This run uses the IHP SG13G2 PDK with a modified .lib file. The gates' delay, capacitance and power values were changed, so the results differ from those of the original IHP SG13G2. The other PDK files (.lef, .gds, wire RC) are unchanged.

`config.mk`:
```
export PLATFORM = ihp-sg13g2
export DESIGN_NAME = fifo_uart_tx_flat
export DESIGN_NICKNAME = d
export VERILOG_FILES = /design/src/rtl/fifo_uart_tx_pkg.sv /design/src/rtl/fifo_uart_tx_if.sv /design/src/rtl/fifo_uart_tx_baud.sv /design/src/rtl/fifo_uart_tx.sv /design/src/flat_wrapper.sv
export SDC_FILE = /design/constraint.sdc
export NUM_CORES = 1
export LEC_CHECK = 0
export BUFFER_PORTS_ARGS = -buffer_cell sg13g2_buf_2
export CAP_MARGIN = 20
export CORE_MARGIN = 22
export CORE_UTILIZATION = 45
export CTS_BUF_LIST = sg13g2_buf_16
export CTS_CLUSTER_SIZE = 8
export DETAILED_ROUTE_END_ITERATION = 8
export GPL_TIMING_DRIVEN = 0
export LIB_FILES = /design/modified/sg13g2_stdcell_typ_1p20V_25C.lib
export PLACE_DENSITY_LB_ADDON = 0.15
export SLEW_MARGIN = 20
export SYNTH_ARGS = -nofsm -noshare
export SYNTH_HDL_FRONTEND = slang
export SYNTH_SLANG_ARGS = --single-unit
```
`constraint.sdc`:
```
create_clock -name clk -period 1.9 [get_ports clk]
set_input_delay 0.095 -clock clk [delete_from_list [all_inputs] [get_ports clk]]
set_output_delay 0.095 -clock clk [all_outputs]
set_load 0.005 [all_outputs]
```
`src/rtl/fifo_uart_tx_pkg.sv`:
```
// fifo_uart_tx shared types and line-level constants.
// State encoding and 8N1 frame levels.
package fifo_uart_tx_pkg;

  typedef enum logic [2:0] {
    IDLE,
    POP,
    LOAD,
    START,
    DATA,
    STOP
  } state_t;

  localparam logic START_BIT  = 1'b0;
  localparam logic STOP_BIT   = 1'b1;
  localparam logic IDLE_LEVEL = 1'b1;
  localparam int   FRAME_BITS = 10;

endpackage

```
`src/rtl/fifo_uart_tx_if.sv`:
```
// FIFO read port between syn_fifo and its consumer.
// master = consumer (pops), slave = FIFO.
interface fifo_uart_tx_if #(
  parameter int DATA_WIDTH = 8
);

  logic                  fifo_is_empty;
  logic                  fifo_r_en;
  logic [DATA_WIDTH-1:0] fifo_r_data;

  modport master (
    output fifo_r_en,
    input  fifo_is_empty,
    input  fifo_r_data
  );

  modport slave (
    input  fifo_r_en,
    output fifo_is_empty,
    output fifo_r_data
  );

endinterface

```
`src/rtl/fifo_uart_tx_baud.sv`:
```
// Bit-period generator: counts 0..div_q, ticks at div_q.
// div_q is captured on load so a frame keeps one bit period.
module uart_baud_tick #(
  parameter int DIV_WIDTH = 16
) (
  input  logic                 clk,
  input  logic                 rst_n,
  input  logic                 load,
  input  logic                 run,
  input  logic [DIV_WIDTH-1:0] div,
  output logic                 tick
);

  logic [DIV_WIDTH-1:0] div_q;
  logic [DIV_WIDTH-1:0] cnt;

  assign tick = run && (cnt == div_q);

  always_ff @(posedge clk or negedge rst_n) begin
    if (!rst_n) begin
      div_q <= '0;
      cnt   <= '0;
    end else if (load) begin
      div_q <= div;
      cnt   <= '0;
    end else if (run) begin
      cnt <= tick ? '0 : cnt + DIV_WIDTH'(1);
    end
  end

endmodule

```
`src/rtl/fifo_uart_tx.sv`:
```
// 8N1 UART transmitter draining a syn_fifo read port.
// txd is a flop fed from next state, so it never glitches.
module fifo_uart_tx
  import fifo_uart_tx_pkg::*;
#(
  parameter int DATA_WIDTH = 8,
  parameter int DIV_WIDTH  = 16
) (
  input  logic                 clk,
  input  logic                 rst_n,
  input  logic                 enable,
  input  logic [DIV_WIDTH-1:0] baud_div,
  fifo_uart_tx_if.master       fifo,
  output logic                 txd,
  output logic                 busy,
  output logic                 tx_done
);

  localparam int CW =
    (DATA_WIDTH > 1) ? $clog2(DATA_WIDTH) : 1;
  localparam logic [CW-1:0] LAST =
    CW'(DATA_WIDTH - 1);

  state_t                state, state_d;
  logic [DATA_WIDTH-1:0] shift, shift_d;
  logic [CW-1:0]         bit_cnt, bit_d;
  logic                  txd_d;
  logic                  tick;
  logic                  go;

  assign go        = enable && !fifo.fifo_is_empty;
  assign fifo.fifo_r_en = (state == POP);
  assign busy      = (state != IDLE);

  uart_baud_tick #(
    .DIV_WIDTH(DIV_WIDTH)
  ) u_tick (
    .clk  (clk),
    .rst_n(rst_n),
    .load (state == LOAD),
    .run  (state inside {START, DATA, STOP}),
    .div  (baud_div),
    .tick (tick)
  );

  always_comb begin
    state_d = state;
    shift_d = shift;
    bit_d   = bit_cnt;
    tx_done = 1'b0;
    unique case (state)
      IDLE:  if (go) state_d = POP;
      POP:   state_d = LOAD;
      LOAD: begin
        shift_d = fifo.fifo_r_data;
        bit_d   = '0;
        state_d = START;
      end
      START: if (tick) state_d = DATA;
      DATA: begin
        if (tick) begin
          if (bit_cnt == LAST) begin
            state_d = STOP;
          end else begin
            bit_d   = bit_cnt + CW'(1);
            shift_d = shift >> 1;
          end
        end
      end
      STOP: begin
        if (tick) begin
          tx_done = 1'b1;
          state_d = go ? POP : IDLE;
        end
      end
      default: state_d = IDLE;
    endcase
  end

  always_comb begin
    txd_d = IDLE_LEVEL;
    case (state_d)
      START:   txd_d = START_BIT;
      DATA:    txd_d = shift_d[0];
      STOP:    txd_d = STOP_BIT;
      default: txd_d = IDLE_LEVEL;
    endcase
  end

  always_ff @(posedge clk or negedge rst_n) begin
    if (!rst_n) begin
      state   <= IDLE;
      shift   <= '0;
      bit_cnt <= '0;
      txd     <= IDLE_LEVEL;
    end else begin
      state   <= state_d;
      shift   <= shift_d;
      bit_cnt <= bit_d;
      txd     <= txd_d;
    end
  end

endmodule

```
`src/flat_wrapper.sv`:
```
// flat-port wrapper written by rule: the top's interface ports become plain ports
module fifo_uart_tx_flat import fifo_uart_tx_pkg::*;
#(
  parameter int DATA_WIDTH = 8,
  parameter int DIV_WIDTH  = 16
)
  (clk, rst_n, enable, baud_div, txd, busy, tx_done, fifo_fifo_r_en, fifo_fifo_is_empty, fifo_fifo_r_data);
  fifo_uart_tx_if #(.DATA_WIDTH(DATA_WIDTH)) fifo_i ();
  input  logic clk;
  input  logic rst_n;
  input  logic enable;
  input  logic [DIV_WIDTH-1:0] baud_div;
  output logic txd;
  output logic busy;
  output logic tx_done;
  output wire logic [$bits(fifo_i.fifo_r_en)-1:0] fifo_fifo_r_en;
  input wire logic [$bits(fifo_i.fifo_is_empty)-1:0] fifo_fifo_is_empty;
  input wire logic [$bits(fifo_i.fifo_r_data)-1:0] fifo_fifo_r_data;
  assign fifo_fifo_r_en = fifo_i.fifo_r_en;
  assign fifo_i.fifo_is_empty = fifo_fifo_is_empty;
  assign fifo_i.fifo_r_data = fifo_fifo_r_data;
  fifo_uart_tx #(.DATA_WIDTH(DATA_WIDTH), .DIV_WIDTH(DIV_WIDTH)) u_core (.clk(clk), .rst_n(rst_n), .enable(enable), .baud_div(baud_div), .fifo(fifo_i), .txd(txd), .busy(busy), .tx_done(tx_done));
endmodule
```
`ihp-sg13g2_excerpts/config.mk`:
```
# Some lines of ihp-sg13g2/config.mk
# The design's config.mk overrides what is set with ?=.
export DONT_USE_CELLS += \
sg13g2_lgcp_1 \
sg13g2_sighold \
sg13g2_slgcp_1 \
sg13g2_dfrbp_2
export IO_PLACER_V ?= Metal2
export IO_PLACER_H ?= Metal3
export CORE_MARGIN ?= 17.5
export PLACE_DENSITY ?= 0.65
export MIN_ROUTING_LAYER    ?= Metal2
export MAX_ROUTING_LAYER    ?= Metal5
```
`ihp-sg13g2_excerpts/tech.lef`:
```
# Some lines of ihp-sg13g2/lef/sg13g2_tech.lef
LAYER Metal1
  TYPE ROUTING ;
  DIRECTION HORIZONTAL ;
  PITCH 0.42 ;
  WIDTH 0.16 ;
END Metal1
LAYER Metal2
  TYPE ROUTING ;
  DIRECTION VERTICAL ;
  PITCH 0.48 ;
  WIDTH 0.20 ;
END Metal2
LAYER Metal3
  TYPE ROUTING ;
  DIRECTION HORIZONTAL ;
  PITCH 0.42 ;
  WIDTH 0.20 ;
END Metal3
LAYER Metal4
  TYPE ROUTING ;
  DIRECTION VERTICAL ;
  PITCH 0.48 ;
  WIDTH 0.20 ;
END Metal4
LAYER Metal5
  TYPE ROUTING ;
  DIRECTION HORIZONTAL ;
  PITCH 0.42 ;
  WIDTH 0.20 ;
END Metal5
# Some lines of ihp-sg13g2/lef/sg13g2_stdcell.lef
SITE CoreSite
  CLASS CORE ;
  SIZE 0.48 BY 3.78 ;
END CoreSite
```
`ihp-sg13g2_excerpts/setRC.tcl`:
```
# Some lines of ihp-sg13g2/setRC.tcl
# Resistance in kohm and capacitance in pF, per um of wire. Final timing uses extracted values instead.
set_layer_rc -layer Metal2 -resistance 2.53519E-03 -capacitance 1.69121E-04
set_layer_rc -layer Metal3 -resistance 1.54329E-03 -capacitance 1.82832E-04
set_layer_rc -layer Metal4 -resistance 6.31424E-04 -capacitance 1.66454E-04
set_layer_rc -layer Metal5 -resistance 6.84051E-04 -capacitance 8.57431E-05
set_wire_rc -signal -resistance 2.07259E-03 -capacitance 1.73072E-04
set_wire_rc -clock -resistance 2.48603E-03 -capacitance 1.44812E-04
```
`ihp-sg13g2_excerpts/modified/cells.lib`:
```
/* Modified .lib (not the original IHP SG13G2 values) */
/* An excerpt, not the whole library; the values are the modified ones that the flow read. Cells:
   for some kinds of gate, the type with the most instances after synthesis (run 1). Some cells of
   the worst setup path after layout (run 1) are included. Some of that path's arcs have their delay
   table, with only the index points near the path's slews and loads. Of an arc's conditions, only
   those that set its delay on the path are kept. The other tables are samples, cut to their first
   index points. Other cells, attributes and tables are omitted. */
/* /design/modified/sg13g2_stdcell_typ_1p20V_25C.lib (modified) */
library (sg13g2_stdcell_typ_1p20V_25C) {
  delay_model : table_lookup;
  capacitive_load_unit (1,pf);
  leakage_power_unit : "1pW";
  time_unit : "1ns";
  voltage_unit : "1V";
  nom_voltage : 1.2;
  power_lut_template (POWER_7x7ds1) {
    variable_1 : input_transition_time;
    variable_2 : total_output_net_capacitance;
  }
  lu_table_template (TIMING_DELAY_7x7ds1) {
    variable_1 : input_net_transition;
    variable_2 : total_output_net_capacitance;
  }
  power_lut_template (passive_POWER_7x1ds1) {
    variable_1 : input_transition_time;
  }
  cell (sg13g2_a22oi_1) {
    area : 10.8486;
    cell_leakage_power : 226.35;
    pin (Y) {
      direction : "output";
      function : "!((A1*A2)+(B1*B2))";
      timing () {
        related_pin : "B2";
        timing_sense : negative_unate;
        timing_type : combinational;
        when : "(A1 * !A2)";
        cell_fall (TIMING_DELAY_7x7ds1) {
          index_1 ("0.0186, 0.0966, 0.174");
          index_2 ("0.001, 0.0234");
          values ( \
            "0.0328726, 0.122083", \
            "0.0568578, 0.161898", \
            "0.0704699, 0.196201" \
          );
        }
      }
    }
    pin (A1) {
      direction : "input";
      capacitance : 0.00229667;
    }
    pin (A2) {
      direction : "input";
      capacitance : 0.00229081;
    }
    pin (B1) {
      direction : "input";
      capacitance : 0.00224802;
    }
    pin (B2) {
      direction : "input";
      capacitance : 0.00223139;
    }
  }
  cell (sg13g2_and2_1) {
    area : 9.072;
    cell_leakage_power : 147.243;
    pin (X) {
      direction : "output";
      function : "(A*B)";
      timing () {
        related_pin : "A";
        timing_sense : positive_unate;
        timing_type : combinational;
        cell_rise (TIMING_DELAY_7x7ds1) {
          index_1 ("0.0186, 0.0966");
          index_2 ("0.001, 0.0234, 0.039");
          values ( \
            "0.0596677, 0.121574, 0.160907", \
            "0.0886385, 0.151421, 0.190685" \
          );
        }
      }
    }
    pin (A) {
      direction : "input";
      capacitance : 0.00246628;
    }
    pin (B) {
      direction : "input";
      capacitance : 0.00246004;
    }
  }
  cell (sg13g2_buf_1) {
    area : 7.2576;
    cell_leakage_power : 132.38;
    pin (X) {
      direction : "output";
      function : "A";
    }
    pin (A) {
      direction : "input";
      capacitance : 0.00190125;
    }
  }
  cell (sg13g2_buf_2) {
    area : 9.072;
    pin (X) {
      direction : "output";
      function : "A";
      timing () {
        related_pin : "A";
        timing_sense : positive_unate;
        timing_type : combinational;
        cell_rise (TIMING_DELAY_7x7ds1) {
          index_1 ("0.0186, 0.0966");
          index_2 ("0.001, 0.0468");
          values ( \
            "0.0342017, 0.0769832", \
            "0.0570401, 0.100481" \
          );
        }
      }
    }
    pin (A) {
      direction : "input";
      capacitance : 0.00220018;
    }
  }
  cell (sg13g2_dfrbpq_1) {
    area : 48.9888;
    cell_leakage_power : 755.564;
    pin (Q) {
      direction : "output";
      function : "IQ";
      timing () {
        related_pin : "CLK";
        timing_sense : non_unate;
        timing_type : rising_edge;
        cell_rise (TIMING_DELAY_7x7ds1) {
          index_1 ("0.0186, 0.0966");
          index_2 ("0.001, 0.0234, 0.039");
          values ( \
            "0.0953503, 0.135149, 0.161572", \
            "0.118269, 0.158418, 0.184912" \
          );
        }
      }
    }
    pin (CLK) {
      direction : "input";
      capacitance : 0.00246502;
      internal_power () {
        rise_power (passive_POWER_7x1ds1) {
          index_1 ("0.0186, 0.0966, 0.174");
          values ( \
            "0.00916884, 0.00884821, 0.00887013" \
          );
        }
      }
    }
    pin (D) {
      direction : "input";
      capacitance : 0.00126346;
    }
    pin (RESET_B) {
      direction : "input";
      capacitance : 0.00452713;
    }
    ff (IQ,IQN) {
      clear : "RESET_B'";
      clocked_on : "CLK";
      next_state : "D";
    }
  }
  cell (sg13g2_inv_1) {
    area : 5.4432;
    cell_leakage_power : 133.567;
    pin (Y) {
      direction : "output";
      function : "!(A)";
      timing () {
        related_pin : "A";
        timing_sense : negative_unate;
        timing_type : combinational;
        cell_rise (TIMING_DELAY_7x7ds1) {
          index_1 ("0.0186, 0.0966, 0.174");
          index_2 ("0.001, 0.0234");
          values ( \
            "0.0201534, 0.083199", \
            "0.0390367, 0.124831", \
            "0.0484701, 0.157809" \
          );
        }
      }
    }
    pin (A) {
      direction : "input";
      capacitance : 0.0028101;
    }
  }
  cell (sg13g2_mux2_1) {
    area : 18.144;
    cell_leakage_power : 389.216;
    pin (X) {
      direction : "output";
      function : "(!S*A0)+(S*A1)";
      timing () {
        related_pin : "A0";
        timing_sense : positive_unate;
        timing_type : combinational;
        cell_rise (TIMING_DELAY_7x7ds1) {
          index_1 ("0.0186, 0.0966, 0.174");
          index_2 ("0.001, 0.0234, 0.039");
          values ( \
            "0.068431, 0.1296, 0.168049", \
            "0.0991918, 0.160649, 0.199182", \
            "0.120124, 0.182355, 0.221012" \
          );
        }
      }
      internal_power () {
        related_pin : "S";
        rise_power (POWER_7x7ds1) {
          index_1 ("0.0186, 0.0966, 0.174");
          index_2 ("0.001, 0.0234, 0.039");
          values ( \
            "0.00726142, 0.0075659, 0.0075879", \
            "0.00718834, 0.00747738, 0.0075241", \
            "0.00716338, 0.00739578, 0.00744506" \
          );
        }
      }
    }
    pin (A0) {
      direction : "input";
      capacitance : 0.00219663;
    }
    pin (A1) {
      direction : "input";
      capacitance : 0.00227884;
    }
    pin (S) {
      direction : "input";
      capacitance : 0.00398974;
    }
  }
  cell (sg13g2_nand4_1) {
    area : 10.8864;
    cell_leakage_power : 97.0661;
    pin (Y) {
      direction : "output";
      function : "!(A*B*C*D)";
      timing () {
        related_pin : "D";
        timing_sense : negative_unate;
        timing_type : combinational;
        cell_fall (TIMING_DELAY_7x7ds1) {
          index_1 ("0.0186, 0.0966");
          index_2 ("0.001, 0.0234");
          values ( \
            "0.0688537, 0.216539", \
            "0.090299, 0.240688" \
          );
        }
      }
    }
    pin (A) {
      direction : "input";
      capacitance : 0.00203843;
    }
    pin (B) {
      direction : "input";
      capacitance : 0.00213734;
    }
    pin (C) {
      direction : "input";
      capacitance : 0.00215064;
    }
    pin (D) {
      direction : "input";
      capacitance : 0.00212953;
    }
  }
  cell (sg13g2_nor2_1) {
    area : 7.2576;
    cell_leakage_power : 97.0205;
    pin (Y) {
      direction : "output";
      function : "!(A+B)";
    }
    pin (A) {
      direction : "input";
      capacitance : 0.00240214;
    }
    pin (B) {
      direction : "input";
      capacitance : 0.00230606;
    }
  }
  cell (sg13g2_nor4_2) {
    area : 21.7728;
    pin (Y) {
      direction : "output";
      function : "!(A+B+C+D)";
      timing () {
        related_pin : "C";
        timing_sense : negative_unate;
        timing_type : combinational;
        cell_rise (TIMING_DELAY_7x7ds1) {
          index_1 ("0.0186, 0.0966, 0.174");
          index_2 ("0.001, 0.0468, 0.078");
          values ( \
            "0.0594682, 0.238229, 0.358116", \
            "0.0748573, 0.255209, 0.375459", \
            "0.085202, 0.270996, 0.391401" \
          );
        }
      }
    }
    pin (A) {
      direction : "input";
      capacitance : 0.00454952;
    }
    pin (B) {
      direction : "input";
      capacitance : 0.00451656;
    }
    pin (C) {
      direction : "input";
      capacitance : 0.00448093;
    }
    pin (D) {
      direction : "input";
      capacitance : 0.00437184;
    }
  }
  cell (sg13g2_o21ai_1) {
    area : 9.072;
    cell_leakage_power : 220.354;
    pin (Y) {
      direction : "output";
      function : "!((A1+A2)*B1)";
      timing () {
        related_pin : "A1";
        timing_sense : negative_unate;
        timing_type : combinational;
        cell_rise (TIMING_DELAY_7x7ds1) {
          index_1 ("0.0186, 0.0966");
          index_2 ("0.001, 0.0234");
          values ( \
            "0.0360944, 0.120759", \
            "0.0514881, 0.138257" \
          );
        }
      }
    }
    pin (A1) {
      direction : "input";
      capacitance : 0.00310183;
    }
    pin (A2) {
      direction : "input";
      capacitance : 0.00307335;
    }
    pin (B1) {
      direction : "input";
      capacitance : 0.00295286;
    }
  }
  cell (sg13g2_or2_1) {
    area : 9.072;
    cell_leakage_power : 205.662;
    pin (X) {
      direction : "output";
      function : "(A+B)";
      timing () {
        related_pin : "A";
        timing_sense : positive_unate;
        timing_type : combinational;
        cell_rise (TIMING_DELAY_7x7ds1) {
          index_1 ("0.0186, 0.0966, 0.174");
          index_2 ("0.001, 0.0234");
          values ( \
            "0.052421, 0.113777", \
            "0.0869833, 0.148826", \
            "0.109272, 0.171924" \
          );
        }
      }
    }
    pin (A) {
      direction : "input";
      capacitance : 0.00187625;
    }
    pin (B) {
      direction : "input";
      capacitance : 0.00174581;
    }
  }
  cell (sg13g2_xnor2_1) {
    area : 14.5152;
    cell_leakage_power : 311.627;
    pin (Y) {
      direction : "output";
      function : "!(A^B)";
      timing () {
        related_pin : "A";
        timing_sense : positive_unate;
        timing_type : combinational;
        when : "B";
        cell_rise (TIMING_DELAY_7x7ds1) {
          index_1 ("0.0186, 0.0966, 0.174");
          index_2 ("0.001, 0.0234");
          values ( \
            "0.0692786, 0.133858", \
            "0.0987145, 0.164229", \
            "0.11885, 0.18542" \
          );
        }
      }
      internal_power () {
        related_pin : "B";
        rise_power (POWER_7x7ds1) {
          index_1 ("0.0186, 0.0966, 0.174");
          index_2 ("0.001, 0.0234");
          values ( \
            "0.00859103, 0.00855533", \
            "0.00822687, 0.00839713", \
            "0.00823289, 0.00841218" \
          );
        }
      }
    }
    pin (A) {
      direction : "input";
      capacitance : 0.00573423;
    }
    pin (B) {
      direction : "input";
      capacitance : 0.00519008;
    }
  }
}
```
# results with the modified .lib
Yosys cells after proc, flatten, opt, wreduce, memory -nomap -nowiden --
Cells that the tools add are included.
Cells by class: equal/unequal tests 11, reduce and logical (&&, ||, !) cells 9, $add $sub $neg 2, muxes and demuxes 19
Operators by type and width (number):
- $mux W16 | 3
- $mux W3 | 7
- $pmux W3 S6 | 1
- $add A16 B1 Y16 const B | 1
- $eq A16 B16 Y1 | 1
- $mux W8 | 2
- $pmux W8 S2 | 1
- $eq A3 B3 Y1 const B | 4
- $eq A3 B2 Y1 const B | 3
- $pmux W3 S2 | 1
- $reduce_bool A3 Y1 | 2
- $ne A2 B2 Y1 const B | 2
- $reduce_bool A2 Y1 | 2
- $add A3 B1 Y3 const B | 1
- $eq A3 B1 Y1 const B | 1
- $logic_not A3 Y1 | 1
- $mux W1 | 3
- $reduce_and A3 Y1 | 1
- $logic_and A1 B1 Y1 | 2
- $pmux W1 S2 | 1
- $logic_not A1 Y1 | 1
Word-level totals: output and inout port bits 4, word-level logic and storage cells 48, flip-flop bits (word level) 47, input bits 28

Logic depth before layout (Yosys ltp) --
Gate-level depths: netlist (run 1).
depth after elaboration 7, gate-level depth with buffers 8

Modules after synthesis --
Synthesis (run 1) repeated with hierarchy kept, for this count alone.
Unflattened totals: cells, all modules 231, area total of the unflattened synthesis 4421.4 µm²
By module, submodules not included:
- uart_baud_tick | instances 1, area each 2921.2 µm², cells each 137
- fifo_uart_tx | instances 1, area each 1500.2 µm², cells each 94

Least setup slack after synthesis (run 1) --
No wires, ideal clock.
path kind register to register, from register u_core.u_tick.cnt[5], to register u_core.txd, arrival 826 ps, data required time 1829 ps, stages on the path, launching flop included 8, setup slack 1003 ps, library setup time 71 ps, clock period less this slack 897 ps, cells stage by stage dfrbpq_1 > buf_16 > xnor2_1 > nand4_1 > nor4_2 > a21oi_2 > a221oi_1 > a21o_1
Between the ends: cells in the longest elaborated chain, start to end 6
Ends and longest elaborated chain:
- start, declared | line fifo_uart_tx_baud.sv:15 | logic [DIV_WIDTH-1:0] cnt;
- start signal, assigned | line fifo_uart_tx_baud.sv:27 | cnt <= tick ? '0 : cnt + DIV_WIDTH'(1);
- $eq A16 B16 Y1 (*) | line fifo_uart_tx_baud.sv:17 | assign tick = run && (cnt == div_q);
- $logic_and A1 B1 Y1 (*) | line fifo_uart_tx_baud.sv:17
- $mux W3, on equally long branches | line fifo_uart_tx.sv:71, fifo_uart_tx.sv:59, fifo_uart_tx.sv:61
- $pmux W3 S6 | line fifo_uart_tx.sv:51 | unique case (state)
- $eq A3 B3 Y1 or $eq A3 B2 Y1 (tied branches) | line fifo_uart_tx.sv:82 | case (state_d)
- $pmux W1 S2 (*) | line fifo_uart_tx.sv:82
- end signal, assigned | line fifo_uart_tx.sv:100 | txd <= txd_d;
- end, declared | line fifo_uart_tx.sv:14 | output logic txd,
Every way passes the cells marked *; elsewhere a longest branch is shown, timed or not. The select of a mux whose other input is x is not followed. A chain may end at the register's enable or synchronous reset.

Worst setup path in the final report (run 1) --
from register u_core.u_tick.cnt[5], to register u_core.bit_cnt[1]
Between the ends: cells in the longest elaborated chain, start to end 4
Ends and longest elaborated chain:
- $eq A16 B16 Y1 | line fifo_uart_tx_baud.sv:17
- $logic_and A1 B1 Y1 | line fifo_uart_tx_baud.sv:17
- $ne A2 B2 Y1 (no line)
- $reduce_and A3 Y1 (no line)
- end signal, assigned | line fifo_uart_tx.sv:99 | bit_cnt <= bit_d;
- end, declared | line fifo_uart_tx.sv:26 | logic [CW-1:0] bit_cnt, bit_d;
No other way between the ends.

The excerpt's cells in the synthesized netlist (run 1) --
Instances and area:
- dfrbpq_1 | number 47, total area 2302.5 µm²
- nor2_1 | number 25, total area 181.4 µm²
- xnor2_1 | number 20, total area 290.3 µm²
- mux2_1 | number 17, total area 308.4 µm²
- o21ai_1 | number 12, total area 108.9 µm²
- inv_1 | number 12, total area 65.3 µm²
- nand4_1 | number 9, total area 98.0 µm²
- and2_1 | number 8, total area 72.6 µm²
- a22oi_1 | number 7, total area 75.9 µm²
- buf_1 | number 6, total area 43.5 µm²
- or2_1 | number 3, total area 27.2 µm²
- nor4_2 | number 1, total area 21.8 µm²
- buf_2 | number 1, total area 9.1 µm²
- types not in the excerpt (15) | number 50, total area 598.8 µm²
- total | number 218, total area 4203.7 µm²

Worst setup path after layout (run 1), arc by arc --
With extracted wires. A load is pins plus wire; the timer also models wire resistance, so a delay can differ from the table's value at that load.
Launch: path kind register to register, clock arrival at the launching flip-flop 0.0879 ns
Arcs:
- dfrbpq_1 | timing arc CLK->Q, edges rise->rise, input wire delay 0.0000 ns, slew at the input 0.0124 ns, fanout 1, load capacitance 0.0156 pF, cell delay 0.1193 ns
- buf_16 | timing arc A->X, edges rise->rise, input wire delay 0.0001 ns, slew at the input 0.0435 ns, fanout 2, load capacitance 0.0079 pF, cell delay 0.0423 ns
- buf_1 | timing arc A->X, edges rise->rise, input wire delay 0.0000 ns, slew at the input 0.0105 ns, fanout 8, load capacitance 0.0366 pF, cell delay 0.0904 ns
- xnor2_1 | timing arc A->Y, edges rise->rise, input wire delay 0.0007 ns, slew at the input 0.0943 ns, fanout 1, load capacitance 0.0031 pF, cell delay 0.1040 ns
- nand4_1 | timing arc D->Y, edges rise->fall, input wire delay 0.0000 ns, slew at the input 0.0583 ns, fanout 1, load capacitance 0.0062 pF, cell delay 0.1140 ns
- nor4_2 | timing arc C->Y, edges fall->rise, input wire delay 0.0001 ns, slew at the input 0.0873 ns, fanout 3, load capacitance 0.0179 pF, cell delay 0.1393 ns
- buf_1 | timing arc A->X, edges rise->rise, input wire delay 0.0004 ns, slew at the input 0.1343 ns, fanout 8, load capacitance 0.0274 pF, cell delay 0.1040 ns
- and2_1 | timing arc A->X, edges rise->rise, input wire delay 0.0001 ns, slew at the input 0.0720 ns, fanout 3, load capacitance 0.0097 pF, cell delay 0.1038 ns
- buf_2 | timing arc A->X, edges rise->rise, input wire delay 0.0001 ns, slew at the input 0.0468 ns, fanout 3, load capacitance 0.0110 pF, cell delay 0.0518 ns
- buf_1 | timing arc A->X, edges rise->rise, input wire delay 0.0000 ns, slew at the input 0.0208 ns, fanout 8, load capacitance 0.0300 pF, cell delay 0.0818 ns
- a21o_1 | timing arc A1->X, edges rise->rise, input wire delay 0.0004 ns, slew at the input 0.0780 ns, fanout 1, load capacitance 0.0027 pF, cell delay 0.1077 ns
- a22oi_1 | timing arc B2->Y, edges rise->fall, input wire delay 0.0000 ns, slew at the input 0.0266 ns, fanout 1, load capacitance 0.0034 pF, cell delay 0.0449 ns
At the end point: arrival 1.1932 ns, data required time 1.9117 ns, setup slack 0.7185 ns

# results with the modified .lib
==> results of run 1 <==
## cell usage in the layout, fill, tap and decap left out, drive strengths merged, types with 2 or more instances in the layout
cell type and count:
buf 65, dfrbpq 47, nor2 26, xnor2 20, mux2 17, inv 13
o21ai 12, xor2 12, nand4 9, and2 8, nand2 7, a22oi 7
a21oi 7, nand2b 6, nand3 6, or2 3, a21o 3, nor3 2
## cells by family (layout without fill, tap and decap cells)
| family | count (synthesis) | in the layout | share of synthesized area, % |
|---|---|---|---|
| AO/OA/AOI/OAI | 30 | 30 | 7.42 |
| XOR/XNOR | 32 | 32 | 11.0 |
| buffers and inverters | 21 | 78 | 4.45 |
| flip-flops | 47 | 47 | 54.8 |
| multiplexers | 17 | 17 | 7.34 |
| AND/OR/NAND/NOR | 71 | 71 | 15.0 |
## state kept, by name (all words and copies together), names as in the netlist
register,cells
u_core.txd,1
u_core.state,3
u_core.shift,8
u_core.u_tick.div_q,16
u_core.u_tick.cnt,16
u_core.bit_cnt,3
## worst max-delay path by stage
stage	from	end	cells after the start
floorplan	u_core.u_tick.cnt[5]	u_core.txd	7
detailed placement	u_core.u_tick.cnt[5]	u_core.bit_cnt[1]	11
CTS	u_core.u_tick.cnt[5]	u_core.bit_cnt[1]	11
finish	u_core.u_tick.cnt[5]	u_core.bit_cnt[1]	11
global placement	u_core.u_tick.cnt[12]	u_core.txd	6
global route	u_core.u_tick.cnt[5]	u_core.bit_cnt[1]	11
## area by class of cell
| class | instances | area share, % |
|---|---|---|
| plain buffers | 9 | 2.42 |
| clock buffers | 9 | 8.14 |
| clock inverters | 1 | 0.109 |
| inverters | 12 | 1.30 |
| multi-input cells | 150 | 34.2 |
| flip-flops and latches | 47 | 45.9 |
| repair buffers | 47 | 7.92 |
## critical path: stages (launching register included)
cell and delay [ns]:
dfrbpq_1 0.12, buf_16 0.04, buf_1 0.09, xnor2_1 0.10
nand4_1 0.11, nor4_2 0.14, buf_1 0.10, and2_1 0.10
buf_2 0.05, buf_1 0.08, a21o_1 0.11, a22oi_1 0.04
## metal layers
| layer | vias to the layer above | wire length [um] |
|---|---|---|
| Metal5 | - | 0 |
| Metal4 | 0 | 54 |
| Metal3 | 11 | 3000 |
| Metal2 | 728 | 3810 |
| Metal1 | 890 | - |
## power breakdown
group | total, mW | internal [mW] | switching [mW]
sequential | 1.65 | 1.51 | 0.137
combinational | 0.756 | 0.436 | 0.320
clock | 0.867 | 0.608 | 0.259
## stage by stage
step                      instances  hold slack, ns  power (mW)  cell area, um^2
after detailed placement        265           0.169        2.42             4600
after floorplan                 218           0.153        2.19             4200
after global routing            275           0.114        3.45             5020
after global placement          249           0.166        2.37             4490
after CTS                       275           0.104        3.31             5020
final                           275           0.109        3.27             5020
==> flow_summary.json, run 1 <==
{
  "outcome": "complete, no violations",
  "worstPathRequired_ns": 1.91,
  "syn_area_per_cell_um2": 19.3,
  "fin_tns_setup_ns": 0,
  "powerDensity_nw_per_um2": 653,
  "tightest_slew_ns": 0.178,
  "cts_hold_buffers": 0,
  "slew_viol_final": 0,
  "start_util_pct": 46.1,
  "synth_cell_types": 28,
  "synth_common_cells": "dfrbpq_1 (47), nor2_1 (25), xnor2_1 (20), mux2_1 (17)",
  "cts_tree": "done",
  "grt_max_degree": 9,
  "drv_cap": 0,
  "die_h_um": 141,
  "cp.arrival_ns": 1.19,
  "rsz0062_at_grt": "false",
  "yosysTopAreaCellShare_pct": 54.8,
  "grt_util_metal4_pct": 0,
  "max_slew_margin_pct": 92.9,
  "coreArea_um2": 9120,
  "gr-max-usage-layer": "Metal2",
  "drv_fanout": 0,
  "multiInputGateArea_um2": 1710,
  "cts_root_buffer": "buf_16",
  "reg2regPathDepth": 11,
  "post-synth-top-count-cell": "dfrbpq_1",
  "cp_max_fo": 8,
  "vias_per_cell": 5.92,
  "gp_congestion": 0.501,
  "final.setup_skew_ns": 0.00205,
  "r2r-start": "u_core.u_tick.cnt[5]",
  "taps": 0,
  "vias": 1629,
  "synth_top_area_cell": "dfrbpq_1",
  "setup_viol": 0,
  "r2r_end": "u_core.bit_cnt[1]",
  "min_period_ns": 1.18,
  "drt-pass1-iter-count": 4,
  "hold_depth": 3,
  "nets": 304,
  "synthTopCellsByArea": "dfrbpq_1 (55%), mux2_1 (7.3%), xnor2_1 (6.9%), nor2_1 (4.3%), xor2_1 (4.1%)",
  "routed_wl_mm": 6.87,
  "fin_crit_sh_pct": 62.2,
  "ys.flop_type": "dfrbpq_1",
  "dp_hpwl_mm": 5.28,
  "grt_remaining_overflow": 0,
  "rows": 25,
  "min_from": "fifo_fifo_r_data[7]",
  "fill_cells": 504,
  "p_leak_nw": 468,
  "cts_max_path_buffers": 2,
  "yosysSeqAreaShare_pct": 54.8,
  "antenna_found_initial": 0,
  "ant_nets": 0,
  "dp_slack_ns": 0.717,
  "grtUsagemetal3_pct": 7.84,
  "grt_pass1_vias": 1793,
  "synth_seq_cells": 47,
  "syn-cell-area_um2": 4200,
  "route.detailed.drc": 0,
  "syn_to_final_growth_pct": 19.3,
  "wl_per_cell_um": 25.0,
  "synthesis.instances": 218,
  "cts_resized": 0,
  "cts_post_setup_buffers_inserted": 0,
  "ir_drop_mv": 4.81,
  "ios": 32,
  "crit_type": "flop to flop",
  "grt_util_all_layers_pct": 5.15,
  "yosysWarnings": 1,
  "worst_hold_path_type": "primary input to flop",
  "crit_path_start_kind": "flop",
  "endpoint_kind": "flop",
  "diodes": 0,
  "cts_sinks": 47,
  "hold_viol": 0,
  "drive_above_1_share_pct": 17.1,
  "clk_pin_slew_worst_paths_ns": 0.01,
  "final_core_util_pct": 55.0,
  "port_buffers": 31,
  "worstSkewPairLatency_ns": 0.09,
  "hold-path-endpoint": "u_core.shift[7]",
  "reg2reg_slack_ns": 0.72,
  "dieArea_um2": 19800,
  "drtIter0Drc": 76,
  "grtUsagemetal2_pct": 13.5,
  "setup_slack_ns": 0.719,
  "max_freq_mhz": 846,
  "cts_buffers": 9,
  "die_w_um": 141,
  "h-tree-depth": 3,
  "grt_first_pass_wirelength_mm": 11.2,
  "syn_nets": 246,
  "seq_area_um2": 2300
}
Power figures use the tool's default switching activity.
==> run 2, diff against run 1 <==
==> constraint.sdc (replaced) <==
create_clock -name clk -period 1.04 [get_ports clk]
set_input_delay 0.052 -clock clk [delete_from_list [all_inputs] [get_ports clk]]
set_output_delay 0.052 -clock clk [all_outputs]
set_load 0.005 [all_outputs]
# results with the modified .lib
==> flow_summary.json, run 2 (synthesis results as in run 1) <==
{
  "final_core_util_pct": 56.2,
  "ir_drop_mv": 5.05,
  "grt_max_degree": 9,
  "hold_slack_ns": 0.0658,
  "min_period_ns": 0.972,
  "endpoint_kind": "flop",
  "drv_cap": 0,
  "dieArea_um2": 19800,
  "max_freq_mhz": 1030,
  "port_buffers": 31,
  "max_slew_margin_pct": 93.6,
  "start_util_pct": 46.1,
  "slew_viol_final": 0,
  "grt_pass1_vias": 1815,
  "die_w_um": 141,
  "cts_root_buffer": "buf_16",
  "ant_nets": 0,
  "cp_top_family": "simple AND/OR/NAND/NOR gates",
  "mostFrequentLayoutCells": "dfrbpq_1 (45), buf_2 (35), buf_1 (26)",
  "dp_slack_ns": -0.143,
  "routed_wl_mm": 6.99,
  "ios": 32,
  "antenna_found_initial": 0,
  "route.detailed.drc": 0,
  "taps": 0,
  "grt_util_all_layers_pct": 5.21,
  "cp_common_cell": "buf_2",
  "power_mw": 6.06,
  "tightest_slew_ns": 0.161,
  "rows": 25,
  "diodes": 0,
  "fin_crit_sh_pct": 93.5,
  "final_common_cell": "dfrbpq_1",
  "setup_viol": 0,
  "cp.arrival_ns": 0.99,
  "fin_tns_setup_ns": 0,
  "clk_pin_slew_worst_paths_ns": 0.01,
  "cts_hold_buffers": 0,
  "reg_top3": "u_core.u_tick.cnt x16, u_core.u_tick.div_q x16, u_core.shift x8",
  "outcome": "complete, no violations",
  "syn_to_final_growth_pct": 21.8,
  "vias": 1664,
  "cp_max_fo": 8,
  "crit_slowest_cell": "nor4_2",
  "cts_tree": "done",
  "cts_sinks": 47,
  "vias_per_cell": 5.86,
  "die_h_um": 141,
  "gp_congestion": 0.501,
  "drive_above_1_share_pct": 19.0,
  "hold_viol": 0,
  "nets": 313,
  "critical_path_buf_inv_count": 5,
  "crit_type": "flop to flop",
  "h-tree-depth": 3,
  "cts_buffers": 9,
  "slowest_delay_ns": 0.13,
  "drv_fanout": 0,
  "p_leak_nw": 458,
  "worstSkewPairLatency_ns": 0.09,
  "drt-pass1-iter-count": 4,
  "dp_hpwl_mm": 5.28,
  "cts_max_path_buffers": 2,
  "grt_remaining_overflow": 0,
  "worst_hold_path_type": "primary input to flop",
  "coreArea_um2": 9120,
  "wl_per_cell_um": 24.6,
  "drtIter0Drc": 69,
  "final.setup_skew_ns": 0.00195,
  "crit_chain": "buf_16 > buf_8 > xnor2_1 > nand4_1 > nor4_2 > buf_2 > and2_1 > buf_1 > a221oi_1 > buf_2 > a21o_1",
  "powerDensity_nw_per_um2": 1180,
  "worstPathRequired_ns": 1.06,
  "crit_path_start_kind": "flop",
  "grt_first_pass_wirelength_mm": 11.3,
  "setup_slack_ns": 0.0675
}
run 2: changes by cell type in the layout (fill, tap and decap cells not counted):
cell / before / now
buf_1: 22 / 26
buf_2: 32 / 35
buf_8: 1 / 3
dfrbpq_1: 47 / 45
dfrbpq_2: 0 / 2
run 2: cell type report:
| type | count | area, um^2 |
|---|---|---|
| Multi-Input combinational cell | 150 | 1710 |
| Sequential cell | 47 | 2310 |
| Clock inverter | 1 | 5.44 |
| Buffer | 9 | 122 |
| Inverter | 12 | 65.3 |
| Timing Repair Buffer | 56 | 501 |
| Fill cell | 501 | 4000 |
| Clock buffer | 9 | 408 |
run 2: report_power, final:
part | switching (mW) | internal (mW) | total [mW]
logic | 0.604 | 0.847 | 1.45
clock network | 0.478 | 1.11 | 1.59
registers | 0.252 | 2.77 | 3.02
total | 1.33 | 4.73 | 6.06
run 2: stage by stage:
| step | instances | instance area [um^2] |
|---|---|---|
| floorplan | 218 | 4200 |
| global placement | 249 | 4490 |
| detailed placement | 265 | 4600 |
| CTS | 278 | 5040 |
| global route | 284 | 5120 |
| finish | 284 | 5120 |
run 2: worst paths after layout:
| kind | depth (start not counted) | startpoint | slack, ns | to |
|---|---|---|---|---|
| worst max-delay path | 11 | u_core.u_tick.cnt[5] | 0.07 | u_core.txd |
| worst min-delay path | 3 | fifo_fifo_r_data[7] | 0.07 | u_core.shift[7] |
| worst max register to register | 11 | u_core.u_tick.cnt[5] | 0.07 | u_core.txd |
| worst min register to register | 2 | u_core.shift[7] | 0.17 | u_core.shift[7] |
| max in group asynchronous | 3 | rst_n | 0.71 | u_core.state[1] |
| min in group asynchronous | 2 | rst_n | 0.18 | u_core.u_tick.div_q[2] |
run 2: routing by layer:
metal	GRT usage, %	part of all wire [%]	routed length (um)	vias up
Metal5	0	0	0	-
Metal4	0	0.54	38	0
Metal3	8.00	44	3070	14
Metal2	13.5	56	3880	742
Metal1	-	-	-	908
run 2: worst register-to-register path, stage by stage, from the launching register on:
cell	delay, ns
dfrbpq_2	0.11
buf_16	0.04
buf_8	0.04
xnor2_1	0.07
nand4_1	0.09
nor4_2	0.13
buf_2	0.07
and2_1	0.09
buf_1	0.04
a221oi_1	0.06
buf_2	0.06
a21o_1	0.09
run 2: what timing repair did:
| action | CTS | global route |
|---|---|---|
| pin swaps | 3 | 8 |
| setup buffers | 3 | 7 |
| setup endpoints to repair | 20 | 19 |
| resized for setup | 3 | 6 |
==> run 3, diff against run 2 <==
--- a/config.mk
+++ b/config.mk
@@ -8,7 +8,7 @@
 export BUFFER_PORTS_ARGS = -buffer_cell sg13g2_buf_2
 export CAP_MARGIN = 20
 export CORE_MARGIN = 22
-export CORE_UTILIZATION = 45
+export CORE_UTILIZATION = 52
 export CTS_BUF_LIST = sg13g2_buf_16
 export CTS_CLUSTER_SIZE = 8
 export DETAILED_ROUTE_END_ITERATION = 8
# results with the modified .lib
==> flow_summary.json, run 3 (synthesis results as in run 1) <==
{
  "fill_cells": 357,
  "setup_viol": 0,
  "p_leak_nw": 331,
  "cts_buffers": 9,
  "crit_type": "flop to flop",
  "dp_hpwl_mm": 5.45,
  "grt_first_pass_wirelength_mm": 11.4,
  "h-tree-depth": 3,
  "cts_hold_buffers": 0,
  "setup_slack_ns": 0.0582,
  "drive_above_1_share_pct": 19.4,
  "coreArea_um2": 7800,
  "rsz0062_at_grt": "true",
  "grt_util_all_layers_pct": 5.87,
  "worstSkewPairLatency_ns": 0.09,
  "start_util_pct": 53.9,
  "dieArea_um2": 17900,
  "post-place-cells": 265,
  "final.setup_skew_ns": 0.00106,
  "place_area_um2": 4600,
  "drt-pass1-iter-count": 4,
  "worst_hold_path_type": "primary input to flop",
  "clk_pin_slew_worst_paths_ns": 0.01,
  "power_mw": 6.10,
  "cp_common_cell": "buf_1",
  "drtIter0Drc": 62,
  "cts_root_buffer": "buf_16",
  "cp.arrival_ns": 1.00,
  "worstPathRequired_ns": 1.06,
  "slowest_delay_ns": 0.16,
  "cts_sinks": 47,
  "max_slew_margin_pct": 93.5,
  "hold_slack_ns": 0.0624,
  "grt_pass1_vias": 1785,
  "drv_cap": 0,
  "drv_fanout": 0,
  "outcome": "complete, no violations",
  "ant_nets": 0,
  "mostFrequentLayoutCells": "dfrbpq_1 (46), buf_2 (35), nor2_1 (25), buf_1 (25), xnor2_1 (20)",
  "cp_max_fo": 4,
  "endpoint_kind": "flop",
  "tightest_slew_ns": 0.163,
  "wl_per_cell_um": 25.1,
  "ios": 32,
  "rows": 23,
  "taps": 0,
  "min_period_ns": 0.982,
  "grt_max_degree": 9,
  "fin_tns_setup_ns": 0,
  "final_core_util_pct": 65.8,
  "final_common_cell": "dfrbpq_1",
  "hold_viol": 0,
  "cts_max_path_buffers": 2,
  "syn_to_final_growth_pct": 22.1,
  "vias_per_cell": 5.84,
  "diodes": 0,
  "grt_remaining_overflow": 0,
  "cts_tree": "done",
  "crit_chain": "xnor2_1 > nand4_1 > nor4_2 > buf_2 > buf_1 > a21oi_2 > a221oi_1 > buf_1 > a21o_1",
  "fin_crit_sh_pct": 94.4,
  "max_freq_mhz": 1020,
  "crit_slowest_cell": "nand4_1",
  "slew_viol_final": 0,
  "powerDensity_nw_per_um2": 1190,
  "dp_slack_ns": -0.198,
  "antenna_found_initial": 0,
  "reg_top3": "u_core.u_tick.cnt x16, u_core.u_tick.div_q x16, u_core.shift x8",
  "die_w_um": 134,
  "critical_path_buf_inv_count": 3,
  "nets": 312,
  "cp_top_family": "simple AND/OR/NAND/NOR gates",
  "vias": 1653,
  "stdcell_area_um2": 5130,
  "route.detailed.drc": 0,
  "routed_wl_mm": 7.10,
  "crit_path_start_kind": "flop",
  "die_h_um": 134,
  "gp_congestion": 0.496,
  "fin_cells": 283,
  "port_buffers": 31,
  "ir_drop_mv": 8.44
}
-- run 3: report_power, final --
group / internal (mW) / total [mW] / switching [mW]
Clock: 1.11 / 1.58 / 0.469
Sequential: 2.77 / 3.03 / 0.259
Combinational: 0.873 / 1.49 / 0.617
-- run 3: final timing paths --
kind / start / to / slack [ns] / cells past startpoint
worst max-delay path: u_core.u_tick.cnt[13] / u_core.txd / 0.06 / 9
worst min-delay path: fifo_fifo_r_data[7] / u_core.shift[7] / 0.06 / 3
worst max register to register: u_core.u_tick.cnt[13] / u_core.txd / 0.06 / 9
worst min register to register: u_core.shift[7] / u_core.shift[7] / 0.18 / 2
max in group asynchronous: rst_n / u_core.u_tick.cnt[6] / 0.71 / 3
min in group asynchronous: rst_n / u_core.u_tick.cnt[14] / 0.14 / 2
-- run 3: per-layer routing --
metal	share of wire (%)	wire (um)	GRT usage [%]
Metal2	57	4020	15.6
Metal3	41	2910	8.68
Metal4	2.4	173	0.107
Metal5	0	0	0
-- run 3: cell type report --
cell class	instances	area, um^2	share of cell area (%)
inverters	12	65.3	1.27
flip-flops and latches	47	2300	44.9
plain buffers	9	122	2.37
repair buffers	55	506	9.86
multi-input cells	150	1720	33.5
clock buffers	9	408	7.95
clock inverters	1	5.44	0.106
-- run 3: worst min-delay path, cell delays in order --
cell and delay, ns:
buf_2 0.03, nand2_1 0.02, o21ai_1 0.02
-- run 3: what timing repair did --
item	CTS	global route
setup buffers	5	3
hold endpoints to repair	0	0
resized for setup	6	5
endpoints found under the setup margin	29	29
pin swaps	3	6
